[src/rtl/nibble_serial_add_ctrl.sv]
// -----------------------------------------------------------------------------
// nibble_serial_add_ctrl
//
// Sequences a wide (4*NIBBLES-bit) addition through an external 4-bit
// registered carry-lookahead adder stage, one nibble per cycle. The stage's
// registered carry-out is fed back as the next nibble's carry-in, and the
// returned 5-bit results are assembled into the wide sum.
//
// Ports
//   clk      : clock, all state updates on posedge
//   rst      : asynchronous, active-high reset
//   start    : request, accepted when start=1 and ready=1
//   a, b     : operands (W bits), sampled on accept
//   cin      : carry-in of the wide add, sampled on accept
//   ready    : high only while idle
//   done     : one-cycle pulse, sum/cout valid
//   sum      : wide result, held until the next accept or reset
//   cout     : final carry-out, held with sum
//   cla_x    : A nibble presented to the adder stage (registered)
//   cla_y    : B nibble presented to the adder stage (registered)
//   cla_cin  : carry-in to the adder stage (combinational)
//   cla_r    : adder stage result {carry, sum[3:0]}, one cycle after inputs
// -----------------------------------------------------------------------------
module nibble_serial_add_ctrl #(
    parameter int unsigned NIBBLES = 4
) (
    input  logic                   clk,
    input  logic                   rst,
    input  logic                   start,
    input  logic [4*NIBBLES-1:0]   a,
    input  logic [4*NIBBLES-1:0]   b,
    input  logic                   cin,
    output logic                   ready,
    output logic                   done,
    output logic [4*NIBBLES-1:0]   sum,
    output logic                   cout,
    output logic [3:0]             cla_x,
    output logic [3:0]             cla_y,
    output logic                   cla_cin,
    input  logic [4:0]             cla_r
);

    localparam int unsigned W  = 4 * NIBBLES;
    localparam int unsigned IW = (NIBBLES > 1) ? $clog2(NIBBLES) : 1;
    localparam logic [IW-1:0] LAST_IDX = IW'(NIBBLES - 1);

    typedef enum logic [1:0] {
        S_IDLE  = 2'd0,
        S_ISSUE = 2'd1,
        S_DRAIN = 2'd2,
        S_DONE  = 2'd3
    } state_t;

    state_t         state;
    state_t         state_nxt;
    logic [IW-1:0]  idx;
    logic [W-1:0]   a_q;
    logic [W-1:0]   b_q;
    logic           cin_q;
    logic           accept;

    assign accept = (state == S_IDLE) && start;

    // State register
    always_ff @(posedge clk or posedge rst) begin
        if (rst) begin
            state <= S_IDLE;
        end else begin
            state <= state_nxt;
        end
    end

    // Next-state logic
    always_comb begin
        state_nxt = state;
        case (state)
            S_IDLE:  if (accept)          state_nxt = S_ISSUE;
            S_ISSUE: if (idx == LAST_IDX) state_nxt = S_DRAIN;
            S_DRAIN:                      state_nxt = S_DONE;
            S_DONE:                       state_nxt = S_IDLE;
            default:                      state_nxt = S_IDLE;
        endcase
    end

    // Handshake outputs registered from the next state so they track state exactly
    always_ff @(posedge clk or posedge rst) begin
        if (rst) begin
            ready <= 1'b1;
            done  <= 1'b0;
        end else begin
            ready <= (state_nxt == S_IDLE);
            done  <= (state_nxt == S_DONE);
        end
    end

    // Carry into the stage: latched cin for nibble 0, then the live registered
    // carry of the previous nibble; zero whenever nothing is being issued
    always_comb begin
        cla_cin = 1'b0;
        if (state == S_ISSUE) begin
            cla_cin = (idx == '0) ? cin_q : cla_r[4];
        end
    end

    // Operand latch, nibble issue and result assembly
    always_ff @(posedge clk or posedge rst) begin
        if (rst) begin
            a_q   <= '0;
            b_q   <= '0;
            cin_q <= 1'b0;
            idx   <= '0;
            cla_x <= '0;
            cla_y <= '0;
            sum   <= '0;
            cout  <= 1'b0;
        end else begin
            case (state)
                S_IDLE: begin
                    if (accept) begin
                        a_q   <= a;
                        b_q   <= b;
                        cin_q <= cin;
                        idx   <= '0;
                        cla_x <= a[3:0];
                        cla_y <= b[3:0];
                    end
                end
                S_ISSUE: begin
                    // Result of nibble idx-1 is on cla_r during this cycle
                    for (int n = 1; n < NIBBLES; n++) begin
                        if (idx == IW'(n)) begin
                            sum[4*(n-1) +: 4] <= cla_r[3:0];
                        end
                    end
                    if (idx != LAST_IDX) begin
                        idx   <= idx + IW'(1);
                        cla_x <= 4'(a_q >> (4 * (32'(idx) + 32'd1)));
                        cla_y <= 4'(b_q >> (4 * (32'(idx) + 32'd1)));
                    end
                end
                S_DRAIN: begin
                    // Top nibble's result and its carry-out arrive last
                    sum[W-1 -: 4] <= cla_r[3:0];
                    cout          <= cla_r[4];
                end
                default: begin
                end
            endcase
        end
    end

endmodule

[config.mk]
export PLATFORM = ihp-sg13g2
export DESIGN_NAME = nibble_serial_add_ctrl
export DESIGN_NICKNAME = d
export VERILOG_FILES = /design/src/rtl/nibble_serial_add_ctrl.sv
export SDC_FILE = /design/constraint.sdc
export NUM_CORES = 1
export LEC_CHECK = 0
export BUFFER_PORTS_ARGS = -buffer_cell sg13g2_buf_4
export CORE_MARGIN = 24
export CORE_UTILIZATION = 45
export DETAILED_ROUTE_END_ITERATION = 7
export PLACE_DENSITY = 0.73
export SETUP_SLACK_MARGIN = 0.1
export SKIP_LAST_GASP = 1
export SLEW_MARGIN = 20
export SYNTH_ARGS = -nofsm -noshare
export SYNTH_HDL_FRONTEND = slang
export SYNTH_SLANG_ARGS = --single-unit
[constraint.sdc]
create_clock -name clk -period 1.9 [get_ports clk]
set_input_delay 0.38 -clock clk [delete_from_list [all_inputs] [get_ports clk]]
set_output_delay 0.38 -clock clk [all_outputs]
set_load 0.05 [all_outputs]
==> results of run 1 <==
[power by group through the flow]
stage | Clock, mW | Combinational (mW) | Sequential, mW
global placement | 0 | 1.84 | 2.66
floorplan | 0 | 0.956 | 3.01
finish | 0.402 | 1.84 | 2.63
detailed placement | 0 | 1.86 | 2.66
global route | 0.451 | 1.98 | 2.69
CTS | 0.414 | 1.86 | 2.64
[how the worst max path moves through the flow]
stage / start / end / depth (start not counted)
final: state[0]$_DFF_PP0_ / cla_cin / 3
after global routing: state[0]$_DFF_PP0_ / cla_cin / 3
after CTS: state[0]$_DFF_PP0_ / cla_cin / 3
after detailed placement: start / cla_x[2]$_DFFE_PP0P_ / 6
after global placement: start / a_q[9]$_DFFE_PP0P_ / 4
after floorplan: rst / a_q[10]$_DFFE_PP0P_ / 1
[area by class of cell]
class / instances / area [um^2] / share of cell area (%)
sequential: 56 / 2740 / 50.0
multi-input combinational: 106 / 1470 / 26.8
inverter: 7 / 41.7 / 0.761
clock buffer: 9 / 131 / 2.38
timing repair buffer: 83 / 1100 / 20.0
[stage by stage]
step | setup WS [ns] | instances | area, um^2 | hold WS [ns]
floorplan | 0.331 | 177 | 4410 | 0.299
global placement | 0.652 | 252 | 5350 | 0.278
detailed placement | 0.621 | 252 | 5350 | 0.283
CTS | 0.505 | 261 | 5480 | 0.300
global route | 0.388 | 261 | 5480 | 0.314
finish | 0.511 | 261 | 5480 | 0.297
[routing by layer]
layer   global-route usage, %  part of all wire [%]
Metal2                   13.0                    50
Metal3                   9.41                    48
Metal4                      0                   1.2
Metal5                      0                  0.50
[placed cells by master, fill, tap and decap left out, types with 3 or more instances in the layout]
cell	Yosys	routed
buf_4	0	77
dfrbpq_1	56	56
mux2_1	48	48
o21ai_1	14	14
buf_1	1	14
nand2_1	7	7
a22oi_1	6	6
inv_1	5	5
a221oi_1	5	5
nor2_1	3	3
nand3_1	3	3
a21oi_1	3	3
[critical path: cells and delay by family, from the launching register on]
kind / cells / cell delay, ns
AND/OR/NAND/NOR: 1 / 0.23
flip-flops: 1 / 0.26
AO/OA/AOI/OAI: 1 / 0.12
buffers and inverters: 1 / 0.16
[sequential cells by signal, summed over array words and instances, names as in the netlist]
register and flops:
cin_q 1, b_q 12, cla_x 4, sum 16
done 1, state 2, cout 1, ready 1
idx 2, cla_y 4, a_q 12
[cell families (layout without fill, tap and decap cells)]
| family | after synthesis | after routing |
|---|---|---|
| flops | 56 | 56 |
| mux | 50 | 50 |
| compound gates | 29 | 29 |
| simple gates | 27 | 27 |
| buf+inv | 15 | 99 |
==> reports/qor.yml, run 1 <==
finalSetupTns_ns: 0
cts_sinks: 56
die_area_mm2: 0.0216
start_util_pct: 47.2
fin_util_pct: 58.7
cts_setup_buffers: 0
port_buffers: 68
metal4_length_um: 100
hold_class: "flip-flop to flip-flop"
min_path_cells: 2
gp_congestion: 0.550
synth_top_area_share_pct: 62.3
synth_compound_area_share_pct: 6.91
path_cells: "nand2b_1 -> a21oi_1 -> buf_4"
synth.most_common_cell: "dfrbpq_1"
root_buffer: "buf_4"
cts.repair.resized: 0
synth_comb_area_leader: "multiplexers"
grt_max_degree: 9
clk_pin_slew_ns: 0.05
clock_power_share_pct: 8.2
slew_headroom_pct: 87.3
die_w_um: 147
core_area_mm2: 0.00934
cts_buffer_depth: 2
critical_path_arrival_ns: 1.01
worstPathMaxFanout: 8
drc_errors: 0
switching_share_pct: 29.5
drive_gt1_share_pct: 33.7
antenna_found_initial: 0
final_max_slew_viol_count: 0
synthMuxAreaShare_pct: 20.7
worstSetupPathType: "flip-flop to output pin"
ys.warnings.count: 1
nets: 304
wl_metal2_um: 4240
ctsHoldBuffers: 0
cp_slowest_cell: "dfrbpq_1"
drv_fanout: 0
period_share_pct: 73.1
wl_metal3_um: 4020
wl_per_cell_um: 32.2
tapCellCount: 0
p_int_mw: 3.43
cts_max_level: 3
vias: 1565
fin_skew_ns: 0.00587
hold_viol_final: 0
die_y_um: 147
wl_um: 8410
critPathRequiredTime_ns: 1.52
synthesis.nets: 218
fmax_ghz: 0.720
diodes: 0
drtIter0Drc: 61
r2r_cells: 4
p_per_area_mw_per_mm2: 888
numCtsBuffers: 9
dp_hpwl_um: 6810
drt_pass1_iterations: 4
worst_setup_path_start_kind: "flip-flop"
min-delay-start: "cla_y[2]$_DFFE_PP0P_"
yosys.area_share.simple_pct: 5.81
seqPwrFrac_pct: 54.0
worstReg2RegEnd: "a_q[13]$_DFFE_PP0P_"
synthXorXnorAreaFrac_pct: 0
maxCapViolCount: 0
top_level_ports: 69
critPathCaptureType: "output pin"
syn_area_mm2: 0.00441
synth.ff_latch_count: 56
fillers: 491
clk_latency_ns: 0.23
total_power_mw: 4.87
ys_types: 25
yosys-top-cells-area: "dfrbpq_1 62%, mux2_1 20%, o21ai_1 2.9%"
r2r_slack_ns: 0.70
cts_tree: "built"
grt-ovfl-total: 0
final-setup-viol-count: 0
vdd_ir_drop_max_mv: 6.29
status: "finished clean"
min_period_ns: 1.39
p_switching_mw: 1.44
rsz0062_at_grt: "false"
worst_pin_slew_ns: 0.319
seq_area_frac_synth_pct: 62.3
min_to: "cla_y[2]$_DFFE_PP0P_"
synth_cells: 177
synthTopCellsByCount: "56 x dfrbpq_1, 48 x mux2_1, 14 x o21ai_1"
crit_path_max_incr_delay_ns: 0.26
yosys.area.top_type: "dfrbpq_1"
grt_pass1_wl_um: 12900
areaGrowthSynthToFinish_pct: 24.5
power_leakage_nw: 280
grt_pass1_vias: 1796
avgSynthCellArea_um2: 24.9
ant_nets: 0
synth_ff_type: "dfrbpq_1"
viasPerCell: 6.00
rows: 25
combPwrFrac_pct: 37.8
r2r-start: "state[0]$_DFF_PP0_"
grtUsageTotal_pct: 5.52
No activity file was read; power rests on OpenSTA's default activity.
==> inputs of run 2 (changes only) <==
--- a/config.mk
+++ b/config.mk
@@ -5,6 +5,7 @@
 export SDC_FILE = /design/constraint.sdc
 export NUM_CORES = 1
 export LEC_CHECK = 0
+export ABC_AREA = 1
 export BUFFER_PORTS_ARGS = -buffer_cell sg13g2_buf_4
 export CORE_MARGIN = 24
 export CORE_UTILIZATION = 45
==> constraint.sdc (replaced) <==
create_clock -name clk -period 1.3 [get_ports clk]
set_input_delay 0.26 -clock clk [delete_from_list [all_inputs] [get_ports clk]]
set_output_delay 0.26 -clock clk [all_outputs]
set_load 0.05 [all_outputs]
==> run 2 against run 1 <==
- global-route usage is 0.21 points higher
- synthesized cell count increased by 29%
- final cell count increased by 26%
- power rose by 51%
- sequential share of layout area fell by 2.2 points
- final area grew 4.7%
- largest cell class unchanged
==> reports/qor.yml, run 2 <==
status: "finished clean"
critPathCaptureType: "output pin"
total_power_mw: 7.36  # +51%
p_int_mw: 5.03  # +46%
dp_hpwl_um: 6990  # +2.6%
antenna_found_initial: 0  # unchanged
nets: 373  # +23%
die_w_um: 148  # +0.66%
top_level_ports: 69  # unchanged
core_area_mm2: 0.00943  # +0.97%
final_cell_mix: "78 x buf_4, 53 x dfrbpq_1, 51 x nand2_1, 28 x buf_1, 25 x mux2_1"
worst_setup_path_start_kind: "flip-flop"
root_buffer: "buf_4"
clk_pin_slew_ns: 0.05  # about the same
die_area_mm2: 0.0219  # +1.3%
drtIter0Drc: 81  # +33%
rows: 25  # unchanged
ctsHoldBuffers: 0  # unchanged
yosys-top-cells-area: "dfrbpq_1 61%, mux2_1 10%, nand2_1 8.2%"
numCtsBuffers: 9  # unchanged
synthesis.nets: 270  # +24%
grt_max_degree: 9  # unchanged
p_per_area_mw_per_mm2: 1280  # +44%
power_leakage_nw: 272  # -2.9%
drive_gt1_share_pct: 30.9  # -2.8 points
seqPwrFrac_pct: 52.0  # -2.0 points
drv_fanout: 0  # unchanged
grtUsageTotal_pct: 5.73  # +0.21 points
layout_setup_ws_ns: 0.171  # -0.340 ns
hold_class: "input pin to flip-flop"
slew_headroom_pct: 86.3  # -0.95 points
final_max_slew_viol_count: 0  # unchanged
die_y_um: 148  # +0.66%
start_util_pct: 47.6  # +0.47 points
critPathRequiredTime_ns: 1.04  # -0.48 ns
clock_power_share_pct: 8.1  # about the same
hold_viol_final: 0  # unchanged
wl_um: 8720  # +3.8%
place_ws_ns: 0.184  # -0.437 ns
seq_area_frac_synth_pct: 61.0  # -1.2 points
combPwrFrac_pct: 39.9  # +2.1 points
port_buffers: 68  # unchanged
fmax_ghz: 0.886
yosys.area.top_type: "dfrbpq_1"
vdd_ir_drop_max_mv: 11.8  # +88%
largest_reg_flops: 16  # unchanged
synth.most_common_cell: "dfrbpq_1"
grt-ovfl-total: 0  # unchanged
clk_latency_ns: 0.23  # about the same
final-setup-viol-count: 0  # unchanged
ys.warnings.count: 1  # unchanged
avgSynthCellArea_um2: 19.6  # -21%
worstSetupPathType: "flip-flop to output pin"
cts_tree: "built"
syn_area_mm2: 0.00449  # +2.0%
ant_nets: 0  # unchanged
period_share_pct: 86.8
biggestRegsByFlops: "sum (16), a_q (12), b_q (12)"
worst_pin_slew_ns: 0.343  # +0.0239 ns
tapCellCount: 0  # unchanged
synth_top_area_share_pct: 61.0  # -1.2 points
synth_cells: 229  # +29%
regMostFlops: "sum"
finalSetupTns_ns: 0  # unchanged
worstPathMaxFanout: 5  # -3
grt_pass1_wl_um: 13500  # +4.9%
p_switching_mw: 2.33  # +62%
grt_pass1_vias: 1993  # +11%
maxCapViolCount: 0  # unchanged
synthTopCellsByCount: "56 x dfrbpq_1, 51 x nand2_1, 25 x mux2_1"
drt_pass1_iterations: 4  # unchanged
ys_types: 20  # -20%
min_period_ns: 1.13
layout_commonest_cell: "buf_4"
viasPerCell: 5.52  # -8.0%
fin_skew_ns: 0.00423  # -0.00164 ns
drc_errors: 0  # unchanged
cts_buffer_depth: 2  # unchanged
switching_share_pct: 31.7  # +2.2 points
areaGrowthSynthToFinish_pct: 27.8
diodes: 0  # unchanged
r2r_cells: 5  # +1
rsz0062_at_grt: "false"
wl_per_cell_um: 26.4  # -18%
critical_path_arrival_ns: 0.87  # -0.14 ns
cts_sinks: 56  # unchanged
synth.ff_latch_count: 56  # unchanged
min_path_cells: 3  # +1
cts_max_level: 3  # unchanged
vias: 1821  # +16%
synth_ff_type: "dfrbpq_1"
gp_congestion: 0.504  # -8.3%
==> run 2: cell types whose count changed in the layout (fill, tap and decap cells not counted), moves of 4 or more <==
cell	before	now
a221oi_1	5	0
inv_1	5	14
buf_1	14	28
nand2_1	7	51
a21oi_1	3	9
mux2_1	48	25
nor2_1	3	15
nand3_1	3	13
nor2_2	0	5
a22oi_1	6	2
==> run 2: per-stage QoR <==
stage | instance area [um^2] | std cells | hold slack, ns | util (%)
final | 5740 | 330 | 0.191 | 60.9
after global routing | 5740 | 330 | 0.180 | 60.9
after CTS | 5660 | 321 | 0.177 | 60.0
after detailed placement | 5520 | 312 | 0.284 | 58.6
after global placement | 5520 | 312 | 0.280 | 58.6
after floorplan | 4500 | 229 | 0.279 | -
==> run 2: cell type report <==
class                           instances  area, um^2
Inverter                               16        94.3
Multi-Input combinational cell        148        1500
Fill cell                             480        3690
Timing Repair Buffer                  101        1270
Clock buffer                            9         131
Sequential cell                        56        2750
==> run 2: kinds of logic (layout without fill, tap and decap cells) <==
family,after synthesis,in the layout,synth area share [%]
and+or+nand+nor,94,94,16.9
muxes,25,25,10.1
buffers and inverters,25,126,5.77
DFF,56,56,61.0
AOI/OAI and AO/OA,29,29,6.18
==> run 2: worst max-delay path: stages (launching register included) <==
cell	delay, ns
dfrbpq_2	0.20
inv_1	0.04
nor2_2	0.10
o21ai_1	0.10
a21oi_2	0.09
buf_8	0.11
==> run 2: what timing repair did <==
item                       in CTS  in global routing
cloned                          0                  0
gates resized for setup         3                  3
pin swaps                       0                  2
setup buffers                   0                  9
setup endpoints to repair       1                  1
==> run 2: worst paths after layout <==
path                                          from             endpoint  slack (ns)
worst max-delay path            state[0]$_DFF_PP0_              cla_cin        0.17
max in group asynchronous                      rst  b_q[14]$_DFFE_PP0P_        0.62
worst max register to register  idx[0]$_DFFE_PP0P_   sum[3]$_DFFE_PP0P_        0.21
worst min-delay path                           cin    cin_q$_DFFE_PP0P_        0.19
min in group asynchronous                      rst   b_q[4]$_DFFE_PP0P_        0.29
worst min register to register  sum[0]$_DFFE_PP0P_   sum[0]$_DFFE_PP0P_        0.30
==> run 2: routing by layer <==
layer	part of all wire [%]	vias to the layer above	global-route usage [%]	wire, um
Metal4	1.6	0	0.0421	142
Metal2	56	795	14.8	4900
Metal1	-	996	-	-
Metal5	0	-	0	0
Metal3	42	30	8.79	3680
==> run 2: power groups by stage <==
stage	registers [mW]	clock network (mW)	logic, mW
3_5_place_dp	3.90	0	2.83
6_report	3.83	0.596	2.93
5_1_grt	3.91	0.673	3.19
4_1_cts	3.88	0.614	2.84
2_1_floorplan	4.39	0	1.48
3_3_place_gp	3.88	0	2.78
